--- src/rtl/nibbler_pkg.sv ---
`default_nettype none
// ============================================================================
//  Module   : nibbler_pkg
//  Purpose  : Shared definitions for the nibbler control path. Holds the
//             opcode encodings, the sequencer state type and the jump-opcode
//             classifier.
//  Contents : OP_* opcode constants, seq_state_t, is_jump()
//  Revision : 1.0 - initial release
// ============================================================================
package nibbler_pkg;

   // Opcodes are the high nibble of a program byte.
   localparam logic [3:0] OP_JC   = 4'h0;
   localparam logic [3:0] OP_JNC  = 4'h1;
   localparam logic [3:0] OP_JZ   = 4'h2;
   localparam logic [3:0] OP_JNZ  = 4'h3;
   localparam logic [3:0] OP_HALT = 4'hE;
   localparam logic [3:0] OP_JMP  = 4'hF;

   // Sequencer states. Outputs are decoded directly from these.
   typedef enum logic [2:0] {
      IDLE  = 3'd0,
      FETCH = 3'd1,
      EXEC  = 3'd2,
      ADDR  = 3'd3,
      HALT  = 3'd4
   } seq_state_t;

   // True for every two-byte instruction (the four conditional jumps and JMP).
   function automatic logic is_jump(input logic [3:0] opcode);
      return (opcode == OP_JC)  || (opcode == OP_JNC) ||
             (opcode == OP_JZ)  || (opcode == OP_JNZ) ||
             (opcode == OP_JMP);
   endfunction

endpackage : nibbler_pkg
`default_nettype wire

--- src/rtl/pc_sequencer_jump_cond.sv ---
`default_nettype none
// ============================================================================
//  Module   : jump_cond
//  Purpose  : Combinational branch-condition evaluator. Decides whether a
//             jump opcode is taken given the current ALU flags. Non-jump
//             opcodes never report taken, so a monitor may feed it any
//             opcode without pre-filtering.
//  Ports    : opcode [3:0] in  - opcode under evaluation
//             carry        in  - ALU carry flag
//             zero         in  - ALU zero flag
//             take         out - 1 when the jump is taken
//  Revision : 1.0 - initial release
// ============================================================================
module jump_cond
   import nibbler_pkg::*;
(
   input  logic [3:0] opcode,
   input  logic       carry,
   input  logic       zero,
   output logic       take
);

   always_comb begin
      take = 1'b0;
      unique case (opcode)
         OP_JC   : take = carry;
         OP_JNC  : take = ~carry;
         OP_JZ   : take = zero;
         OP_JNZ  : take = ~zero;
         OP_JMP  : take = 1'b1;
         default : take = 1'b0;
      endcase
   end

endmodule : jump_cond
`default_nettype wire

--- src/rtl/pc_sequencer.sv ---
`default_nettype none
// ============================================================================
//  Module   : pc_sequencer
//  Purpose  : Upstream control stage for the program-byte fetch register.
//             Owns the program counter, drives the ROM address, pulses the
//             fetch-register enable (phase) and sequences single-byte
//             instructions, two-byte conditional jumps and halt.
//  Ports    : clk                   in  - system clock, rising edge
//             reset                 in  - asynchronous, active-low reset
//             run                   in  - start/continue enable
//             instr [3:0]           in  - captured opcode (valid in EXEC/ADDR)
//             operand [3:0]         in  - captured operand, jump target high
//             program_byte [7:0]    in  - ROM data at address
//             carry, zero           in  - ALU flags, sampled at end of ADDR
//             address [ADDR_W-1:0]  out - ROM address (the PC register)
//             phase                 out - fetch-register enable (FETCH only)
//             halted                out - 1 while halted
//             jump_taken            out - 1-cycle pulse at the jump target
//  Revision : 1.0 - initial release
// ============================================================================
module pc_sequencer
   import nibbler_pkg::*;
#(
   parameter int                 ADDR_W   = 12,
   parameter logic [ADDR_W-1:0]  RESET_PC = '0
)(
   input  logic              clk,
   input  logic              reset,
   input  logic              run,
   input  logic [3:0]        instr,
   input  logic [3:0]        operand,
   input  logic [7:0]        program_byte,
   input  logic              carry,
   input  logic              zero,
   output logic [ADDR_W-1:0] address,
   output logic              phase,
   output logic              halted,
   output logic              jump_taken
);

   seq_state_t        r_state;
   seq_state_t        w_state_nxt;
   logic [ADDR_W-1:0] r_pc;
   logic [ADDR_W-1:0] w_pc_nxt;
   logic [ADDR_W-1:0] w_pc_inc;
   logic [ADDR_W-1:0] w_target;
   logic              r_jump_taken;
   logic              w_jump_taken_nxt;
   logic              w_take;

   // Opcode stays valid through ADDR because the fetch register only loads
   // while phase is high, so the condition can be evaluated from instr there.
   jump_cond u_jump_cond (
      .opcode (instr),
      .carry  (carry),
      .zero   (zero),
      .take   (w_take)
   );

   // Natural-width add: wraps modulo 2^ADDR_W, so the last address rolls to 0.
   assign w_pc_inc = r_pc + {{(ADDR_W-1){1'b0}}, 1'b1};

   // Jump target: operand supplies the high nibble, the second program byte
   // (read combinationally at the current PC during ADDR) the low byte.
   assign w_target = ADDR_W'({operand, program_byte});

   // ------------------------------------------------------------------------
   // State, PC and jump pulse registers
   // ------------------------------------------------------------------------
   always_ff @(posedge clk or negedge reset) begin
      if (!reset) begin
         r_state      <= IDLE;
         r_pc         <= RESET_PC;
         r_jump_taken <= 1'b0;
      end else begin
         r_state      <= w_state_nxt;
         r_pc         <= w_pc_nxt;
         r_jump_taken <= w_jump_taken_nxt;
      end
   end

   // ------------------------------------------------------------------------
   // Next-state / next-PC logic
   // ------------------------------------------------------------------------
   always_comb begin
      w_state_nxt      = r_state;
      w_pc_nxt         = r_pc;
      w_jump_taken_nxt = 1'b0;

      unique case (r_state)
         IDLE: begin
            if (run) begin
               w_state_nxt = FETCH;
            end
         end

         FETCH: begin
            // The fetch register captures program_byte on this closing edge.
            w_state_nxt = EXEC;
         end

         EXEC: begin
            if (is_jump(instr)) begin
               // Step onto the low target byte; it is read during ADDR.
               w_pc_nxt    = w_pc_inc;
               w_state_nxt = ADDR;
            end else if (instr == OP_HALT) begin
               w_state_nxt = HALT;
            end else begin
               w_pc_nxt    = w_pc_inc;
               w_state_nxt = run ? FETCH : IDLE;
            end
         end

         ADDR: begin
            if (w_take) begin
               w_pc_nxt         = w_target;
               w_jump_taken_nxt = 1'b1;
            end else begin
               w_pc_nxt         = w_pc_inc;
            end
            w_state_nxt = FETCH;
         end

         HALT: begin
            // Only reset leaves HALT; run is deliberately ignored.
            w_state_nxt = HALT;
         end

         default: begin
            w_state_nxt = IDLE;
         end
      endcase
   end

   // ------------------------------------------------------------------------
   // Outputs decoded from registered state only
   // ------------------------------------------------------------------------
   assign address    = r_pc;
   assign phase      = (r_state == FETCH);
   assign halted     = (r_state == HALT);
   assign jump_taken = r_jump_taken;

endmodule : pc_sequencer
`default_nettype wire

--- config.mk ---
export PLATFORM = ihp-sg13g2
export DESIGN_NAME = pc_sequencer
export DESIGN_NICKNAME = d
export VERILOG_FILES = /design/src/rtl/nibbler_pkg.sv /design/src/rtl/pc_sequencer_jump_cond.sv /design/src/rtl/pc_sequencer.sv
export SDC_FILE = /design/constraint.sdc
export NUM_CORES = 1
export LEC_CHECK = 0
export ABC_AREA = 1
export BUFFER_PORTS_ARGS = -buffer_cell sg13g2_buf_2
export CORE_AREA = 18 18 81 84
export CTS_CLUSTER_SIZE = 6
export DETAILED_ROUTE_END_ITERATION = 16
export DIE_AREA = 0 0 99 102
export HOLD_SLACK_MARGIN = 0.03
export PLACE_DENSITY = 0.86
export SYNTH_ARGS = -nofsm -noshare
export SYNTH_HDL_FRONTEND = slang
export SYNTH_HIERARCHICAL = 1
export SYNTH_SLANG_ARGS = --single-unit
--- constraint.sdc ---
create_clock -name clk -period 1.1 [get_ports clk]
set_clock_uncertainty 0.15 [all_clocks]
set_input_delay 0.11 -clock clk [delete_from_list [all_inputs] [get_ports clk]]
set_output_delay 0.11 -clock clk [all_outputs]
set_load 0.05 [all_outputs]
### Word-level counts from Yosys, hierarchy flattened

Index checks and enable logic that the tools add are counted.

| operators by class | value |
|---|---|
| add/sub/neg operators | 1 |
| equal/unequal tests | 11 |
| mux-type cells | 12 |
| bitwise logic cells | 2 |
| reduce and logical (&&, ||, !) cells | 8 |

Operators by type and width:

| kind | count |
|---|---|
| $mux W12 | 3 |
| $pmux W12 S2 | 1 |
| $pmux W3 S5 | 1 |
| $add A12 B1 Y12 const B | 1 |
| $mux W3 | 3 |
| $eq A4 B2 Y1 const B | 2 |
| $eq A4 B4 Y1 const B | 2 |
| $eq A3 B2 Y1 const B | 2 |
| $pmux W1 S5 | 1 |
| $eq A4 B1 Y1 const B | 1 |
| $logic_not A4 Y1 | 1 |
| $logic_or A1 B1 Y1 | 4 |
| $eq A3 B1 Y1 const B | 1 |
| $eq A3 B3 Y1 const B | 1 |
| $logic_not A3 Y1 | 1 |
| $mux W1 | 3 |
| $ne A3 B3 Y1 const B | 1 |
| $ne A2 B2 Y1 const B | 1 |
| $not A1 Y1 | 2 |
| $reduce_and A2 Y1 | 1 |
| $reduce_bool A2 Y1 | 1 |

| storage, ports and cells | value |
|---|---|
| flip-flop bits (word level) | 16 |
| input bits | 21 |
| output and inout bits | 15 |
| logic and storage cells | 37 |

### Logic depth before layout (Yosys ltp)

Gate-level depths: netlist of the first run.

| logic depth | value |
|---|---|
| word-level depth | 7 |
| depth in mapped cells | 11 |

### Hierarchy

Netlist of the first run, hierarchy kept.

By module, submodules not included:

| module | times used | cells an instance | area each (sq um) | seq. area each (sq um) |
|---|---|---|---|---|
| pc_sequencer | 1 | 118 | 1656.4 | 783.8 |
| jump_cond | 1 | 11 | 99.8 | 0.0 |

### Worst setup path before layout of the first run

No wires, ideal clock.

| timing path | value |
|---|---|
| path kind | register -> register |
| start point | register r_pc[1], in the netlist address[1] |
| end point | register r_pc[10], in the netlist address[10] |
| arrival | 1.157 ns |
| required time | 0.831 ns |
| path slack | -0.326 ns |
| cell stages (with the launch flop) | 10 |
| buffers on the path | 0 |
| clock period less this slack | 1.426 ns |
| cell sequence | dfrbpq_1 > nand2_2 > nor3_2 > nand4_1 > nor3_2 > nand2_2 > nand2_1 > nand3_1 > nand2b_2 > nand2_2 |

| between the ends | value |
|---|---|
| cells in the longest elaborated chain, start to end | 4 |

RTL lines:

| element | line | source |
|---|---|---|
| start: declaration | pc_sequencer.sv:43 | `logic [ADDR_W-1:0] r_pc;` |
| start signal: assignment | pc_sequencer.sv:77 | `r_pc <= w_pc_nxt;` |
| $add A12 B1 Y12 (*) | pc_sequencer.sv:61 | `assign w_pc_inc = r_pc + {{(ADDR_W-1){1'b0}}, 1'b1};` |
| $mux W12 | pc_sequencer.sv:107 | `end else if (instr == OP_HALT) begin` |
| $mux W12 | pc_sequencer.sv:103 | `if (is_jump(instr)) begin` |
| $pmux W12 S2 (*) | pc_sequencer.sv:90 | `unique case (r_state)` |

Mark *: on every way between the ends. The rest lies on a longest branch, timed or not. The select of a mux whose other input is x is not followed.
A chain may end at the register's enable or synchronous reset.

### Final worst setup path of the first run

Same ends and word-level chain as after synthesis.

==> results.txt, run 1 <==
The run finished, with violations left. The checks that failed: setup timing. The routed layout has 1254 vias. The layout overhead on the synthesized area is 61.2%. The tools report the max-fanout violation count as 0. TritonCTS built the clock tree. The tools report the routability-driven placement congestion ratio as 0.507.

Kind of start point of the critical path: a flip-flop. Once detail routing completed, the nets flagged for antenna violations numbered 0. Number of maximum-capacitance violations: 0. The core region is 4010 µm². Sequential cells were found to cover 44.6% of the synthesized design area. The largest single stage delay on the critical path is 0.21 ns. The internal portion of the total power is 1.87 mW. Counting tap cells, the placed design contains a total of 198 instances.

The critical-path cell with the highest stage delay was sg13g2_dfrbpq_2. The final design area excluding fillers was 2830 µm². The tools report the hold violation total from the final report as 0. The worst setup slack after layout was -0.222 ns; the count of input and output buffers was 35. VDD sags by at most 8.74 mV.

For this design the ratio of total power to cell area is 1090 nW/µm². The deepest level of the CTS H-tree came out at 2. The share of total power dissipated in the clock network is 8.8%. A synthesized cell averages 13.6 µm². By instance count, the cell type seen most on the critical path is sg13g2_nand2_2.

Across all register-to-register paths, the minimum setup slack is -0.22 ns. The worst setup path is captured at a flip-flop. For the final-layout setup total negative slack, the log shows -1.07 ns.

STA puts the critical path data arrival time at 1.26 ns. Setup repair after global routing could not meet its margin everywhere. The top-area cell type share of the netlist area is 44.6%. In the detailed route, the total length drawn on Metal4 is 340 µm. The relative contribution of combinational cells to total power was 50.7%.

The logs give 20 for the distinct cell type count after synthesis and 6.48% for the global router's overall resource usage. Traced cell by cell, the critical path runs through nand2_2, nor3_2, nand4_1, nor3_2, nand2_2, nand2_2, nand3_1, nand2b_2, nand2_2. Along the worst path, the maximum fanout reaches 5. The class of the most critical hold timing path was input pin to flip-flop.

Net switching power figure: 1.23 mW. The first TritonRoute pass finished after 6 iterations. The run gives 5 as the CTS buffer count. In this run, synthesis produced a sequential element count of 16. Synthesis produced 129 cells. The startpoint identified for the worst register-to-register timing path is address[1].

Instance area after placement: 2360 µm². The tools report the capturing point of the worst reg2reg path as address[10]. Net switching is 39.5% of the power.

The maximum clock path buffer count was 2. The biggest area contributor in the post-synthesis netlist is sg13g2_dfrbpq_1. The first global-routing pass estimated 7.14 mm of wire. The worst path uses 120% of the clock period.

The cell area that synthesis handed to floorplanning was 1760 µm². After clock tree synthesis, the clock-pin slew on the worst setup and hold paths is 0.06 ns. The detailed router put a total of 2.66 mm of wire on Metal2.

Detailed routing placed a total of 1.84 mm of wire on Metal3. The clock reaches the later pin of the worst-skew pair after 0.20 ns. In the routed layout, each cell is associated on average with a via count of 5.50.

The die is 99 µm wide. The share of final-layout standard cells stronger than drive strength 1 came out at 39.0%. The instance count on the critical path came out at 9.

The design received a total of 0 well taps at floorplan. In this run the static leakage power is 98.7 nW. For the number of slew-limit violations in the final report, the log shows 0. The worst slew margin relative to its limit was 90.6%; the slew at the pin closest to its max-slew limit was 0.236 ns. Data on the critical path is required at its endpoint by 1.04 ns.

Entering global routing, the biggest net connects 9 pins. The die is 102 µm tall. Setup violations remaining at the end of the flow were counted as 6. The logs give 36 for the count of pins on the block boundary and 4 for the number of warnings reported in the yosys synthesis log. The startpoint of the worst setup timing path is address[1]. The logs give 16 for the clock net sink count and 43.8% for the effective utilization at floorplan.

The post-detailed-route wirelength per cell works out to 21.4 µm. Endpoint of the worst setup timing path: address[10]. The cell family contributing the most delay on the critical path was simple AND/OR/NAND/NOR gates.

The total length of routed wires was 4.87 mm. The master cell of the clock root buffer is sg13g2_buf_2. Sorting the synthesized cells by area gives the leading types as sg13g2_dfrbpq_1 (45%), sg13g2_nand2_1 (7.4%), sg13g2_a21oi_1 (6.7%). The first routing iteration left 55 violations. Via count of the first global-routing pass: 1147. Detailed placement finished with a half-perimeter wire length of 3.40 mm. The DRC violation count after routing is 0, and the antenna cell count is 0. At the end of the flow, the number of nets in the layout was 248.

After global routing the overflow that remains totals 0. Together, buffers and inverters on the worst path number 0. The logs give 10100 µm² for the total die area and 228 for the final cell count without fillers.

The total nets after synthesis was 150; the minimum clock period after layout was 1.32 ns. Number of antenna violations at the first check in global routing: 0. The worst register-to-register path has a depth of 9.

Critical path class: flip-flop to flip-flop. The floorplan row count was 17. Sequential share of power: 40.5%. Static timing analysis puts the maximum clock frequency at 757 MHz.
registers in the layout, summed over array words and instances, names as in the netlist:
name        flops
r_state         3
jump_taken      1
address        12
power groups by stage:
stage,clock [mW],combinational [mW],sequential (mW)
floorplan,0,0.484,1.58
global placement,0,1.29,1.24
detailed placement,0,1.32,1.25
CTS,0.271,1.41,1.24
global route,0.294,1.70,1.27
finish,0.273,1.57,1.25
cell usage after synthesis (all sizes together):
master,count
a21o,1
a21oi,13
a22oi,5
buf,3
dfrbpq,16
inv,16
nand2,26
nand2b,7
nand3,8
nand4,3
nor2,16
nor2b,1
nor3,4
o21ai,10
tightest hold or removal path, stage by stage:
cell and delay (ns):
sg13g2_buf_2 0.06, sg13g2_nor2_1 0.06, sg13g2_o21ai_1 0.07, sg13g2_nor2b_1 0.07
logic make-up after synthesis:
logic type / after synthesis / synth area share [%]
compound gates: 29 / 15.7
buf+inv: 19 / 7.03
flops: 16 / 44.6
simple gates: 65 / 32.6
per-stage QoR:
stage	hold slack, ns	util, %	power (mW)	worst slack, ns
4_1_cts	0.0411	66.8	2.93	-0.162
5_1_grt	0.0392	70.6	3.26	-0.308
6_report	0.0392	70.6	3.10	-0.222
3_5_place_dp	0.136	58.9	2.57	-0.137
3_3_place_gp	0.136	58.9	2.53	-0.0753
2_1_floorplan	0.0570	-	2.06	-0.234
area by class of cell:
type | count | area [µm²]
fill | 182 | 1180
timing repair buffer | 94 | 947
multi-input combinational | 94 | 913
sequential | 16 | 795
inverter | 16 | 109
clock buffer | 8 | 67.1
metal layers:
layer	share of wire, %	vias to the layer above	global-route usage, %
Metal5	0.45	-	0
Metal4	7.0	3	0.141
Metal1	-	636	-
Metal3	38	59	8.92
Metal2	55	556	17.8
cells in the final DEF (no fill, tap or decap):
cell                  instances
sg13g2_a21o_1                 1
sg13g2_a21oi_1                9
sg13g2_a21oi_2                4
sg13g2_a22oi_1                5
sg13g2_buf_1                 42
sg13g2_buf_2                 42
sg13g2_buf_4                  1
sg13g2_buf_8                  5
sg13g2_dfrbpq_1              10
sg13g2_dfrbpq_2               6
sg13g2_dlygate4sd3_1         12
sg13g2_inv_1                  8
sg13g2_inv_2                  6
sg13g2_inv_4                  2
sg13g2_nand2_1               13
sg13g2_nand2_2               13
sg13g2_nand2b_1               4
sg13g2_nand2b_2               3
sg13g2_nand3_1                8
sg13g2_nand4_1                3
sg13g2_nor2_1                11
sg13g2_nor2_2                 5
sg13g2_nor2b_1                1
sg13g2_nor3_1                 2
sg13g2_nor3_2                 2
sg13g2_o21ai_1               10
how the worst min path moves through the flow:
stage	depth (start not counted)	end	startpoint	slack (ns)
finish	4	address[6]	program_byte[6]	0.04
global route	4	address[6]	program_byte[6]	0.04
CTS	4	address[6]	program_byte[6]	0.04
detailed placement	1	address[5]	reset	0.14
global placement	1	address[5]	reset	0.14
floorplan	0	address[10]	reset	0.06
timing repair:
item / in CTS / in global routing
resized for setup: 10 / 23
setup buffers: 3 / 9
hold endpoints to repair: 12 / 0
setup endpoints to repair: 12 / 13
pin swaps: 1 / 6
hold buffers: 12 / 0
Note: power is estimated with default switching activity, not from simulation.
==> run 2, diff against run 1 <==
--- a/config.mk
+++ b/config.mk
@@ -12,7 +12,7 @@
 export DETAILED_ROUTE_END_ITERATION = 16
 export DIE_AREA = 0 0 99 102
 export HOLD_SLACK_MARGIN = 0.03
-export PLACE_DENSITY = 0.86
+export PLACE_DENSITY = 0.83
 export SYNTH_ARGS = -nofsm -noshare
 export SYNTH_HDL_FRONTEND = slang
 export SYNTH_HIERARCHICAL = 1
==> constraint.sdc (replaced) <==
create_clock -name clk -period 1.35 [get_ports clk]
set_clock_uncertainty 0.15 [all_clocks]
set_input_delay 0.135 -clock clk [delete_from_list [all_inputs] [get_ports clk]]
set_output_delay 0.135 -clock clk [all_outputs]
set_load 0.05 [all_outputs]
==> run 2 against run 1 <==
Effect of this change: the flow now finishes without violations; cell area decreased by 15%; die area unchanged; clock power decreased by 25%; fmax increased by 3.1%; register-to-register slack improved by 0.29 ns; setup slack improved by 0.29 ns; first-iteration DRC count increased by 55%; cell count decreased by 16%; sequential cell count unchanged; wire length decreased by 18%; critical path type unchanged.
==> results.txt, run 2 (synthesis gave the netlist of run 1 again) <==
The run finished with clean final reports. The worst hold path was traced through 3 stages. The floorplan has 17 rows. For the total die area, the log shows 10100 µm². In this run the power density over the cells is 921 nW/µm².

Port buffering added 35 buffers. Width of the die: 99 µm. During tapcell insertion the tool placed 0 well taps. The tools report the sequential cell area as 791 µm². For the leftover overflow at the end of global routing, the log shows 0. Critical path class: flip-flop to flip-flop.

The leakage power was 116 nW; the effective utilization at floorplan was 43.8%. The tools report the worst slew margin relative to its limit as 90.6%. The area of the core came out at 4010 µm².

The run gives 6.78 mV as the worst ir drop on vdd. The number of nets still failing antenna checks after routing is 0. Most common library cell in the layout ignoring fill and taps: sg13g2_buf_2. The layout overhead on the synthesized area works out to 36.4%. Fill cells in the final layout number 225. Deepest level of the CTS H-tree: 2. The hold violation total from the final report is 0.

In the routed design, unresolved DRC markers number 0. For the total via count after detailed routing, the log shows 1070. Beginning of the worst hold path: program_byte[4].

The antenna cell count is 0. The minimum clock period after layout came out at 1.28 ns. After the first detailed-routing iteration, the DRC count stood at 85. Clock latency on the worst-skew pair, taken at its later pin, is 0.18 ns. The buffers plus inverters on the worst setup path was 0. The worst reg-to-reg path cell count works out to 9. The worst register-to-register path begins at address[0]. The clock input transition at the sequential cells of the worst setup and hold paths is 0.05 ns. The maximum clock path buffer count came out at 2. The cell family contributing the most delay on the critical path is simple AND/OR/NAND/NOR gates. Timing would allow up to 780 MHz. The highest fanout seen on the critical path works out to 5.

The final clock period utilization by the worst path was 94.9%. The worst hold path terminates at address[4]. The global router's overall resource usage was 5.73%; the largest net degree at the start of global routing was 9. The slowest stage of the critical path is the sg13g2_dfrbpq_2 cell.

The worst slack at placement is 0.0190 ns. The wire length of the first global-routing pass is 6.29 mm, and the final net count is 212. Detailed placement finished with a half-perimeter wire length of 3.14 mm.

The count of pins on the block boundary is 36. The tree built by TritonCTS fans out to 16 sinks. Setup violations remaining at the end of the flow were counted as 0. Measured along the y axis, the die boundary spans 102 µm. The tools report the number of antenna violations at the first check in global routing as 0. The total power was 2.21 mW; the slew at the pin closest to its max-slew limit was 0.235 ns. In this run the critical register-to-register path is captured at address[10]. The tools report the data arrival time of the critical path as 1.21 ns.

Leaving out fill and tap cells, the most frequent cells in the layout are sg13g2_buf_2 (41), sg13g2_nand2_1 (16), sg13g2_nor2_1 (15), sg13g2_buf_1 (15), sg13g2_a21oi_1 (13). The number of maximum-capacitance violations was 0. The max-fanout violation count came out at 0. The master cell of the clock root buffer is sg13g2_buf_2.

The signal on the critical path passes through nand2_2, nor3_2, nand4_1, nor3_2, nand2_2, nand2_2, nand3_1, nand2b_2, nand2_2. The detail-routed via count per cell came out at 5.57. The number of slew-limit violations in the final report is 0, and the worst setup slack for register-to-register paths is 0.07 ns. The tools report the kind of end point of the critical path as a flip-flop. The worst endpoint required time is 1.28 ns, and the total length of routed wires is 3.98 mm. Setup repair after global routing could not meet its margin everywhere. The register with the most flip-flops in the layout has 12 of them. The routability-driven placement congestion ratio was 0.492; the via count of the first global-routing pass was 1036. The worst setup slack after layout came out at 0.0685 ns. Dividing the detail-routed wire length by the instance count gives 20.7 µm. TritonCTS built the clock tree.

The most prevalent standard cell on the critical path was sg13g2_nand2_2. Summing all multi-input logic gate instances after layout gives 865 µm². Maximum cell stage delay along the critical path: 0.20 ns. The share of final-layout standard cells stronger than drive strength 1 was 33.9%; the final-layout setup total negative slack was 0 ns. The tools report the kind of start point of the critical path as a flip-flop. The tools report the first-pass detailed-route iteration total as 4.

Counting the buffers created by CTS gives 5. The class of the most critical hold timing path is input pin to flip-flop.
## run 2: area by class of cell
type	instances	share of cell area, %
inverters	16	3.94
repair buffers	58	24.1
multi-input cells	94	36.1
clock buffers	8	2.80
flip-flops and latches	16	33.0
## run 2: stage by stage
step           utilization (%)  instances  cell area, µm²  hold slack (ns)
2_1_floorplan                -        129            1760           0.0820
3_3_place_gp              53.1        172            2130            0.137
3_5_place_dp              53.1        172            2130            0.141
4_1_cts                   58.9        190            2360           0.0374
5_1_grt                   59.7        192            2400           0.0410
6_report                  59.7        192            2400           0.0426
## run 2: worst min-delay path: cells and delay by family
family	cells	cell delay, ns
AOI/OAI and AO/OA	2	0.16
buffers and inverters	1	0.06
## run 2: metal layers
layer / up-vias / share of wire (%) / global-route usage (%) / wire length, µm
Metal1: 564 / - / - / -
Metal2: 469 / 54 / 14.9 / 2140
Metal3: 37 / 42 / 8.58 / 1650
Metal4: 0 / 4.6 / 0.0940 / 183
Metal5: - / 0 / 0 / 0
## run 2: worst max-delay path by stage
stage / slack (ns) / to / start / depth (start not counted)
detailed placement: 0.02 / address[11] / instr[1] / 9
global route: -0.06 / address[10] / address[0] / 9
global placement: 0.06 / address[9] / r_state[1] / 9
CTS: 0.02 / address[9] / r_state[1] / 9
floorplan: 0.02 / address[10] / address[1] / 9
finish: 0.07 / address[10] / address[0] / 9
## run 2: what timing repair did
action / in CTS / in global routing
setup buffers: 0 / 2
gates resized for setup: 0 / 6
hold buffers: 10 / 0
hold endpoints to repair: 11 / 0
endpoints found under the setup margin: 0 / 10
## run 2: report_power, final
part           internal, mW  switching (mW)  total (mW)
combinational         0.324           0.644       0.968
sequential            0.921           0.111        1.03
clock                0.0980           0.107       0.205
total                  1.34           0.863        2.21
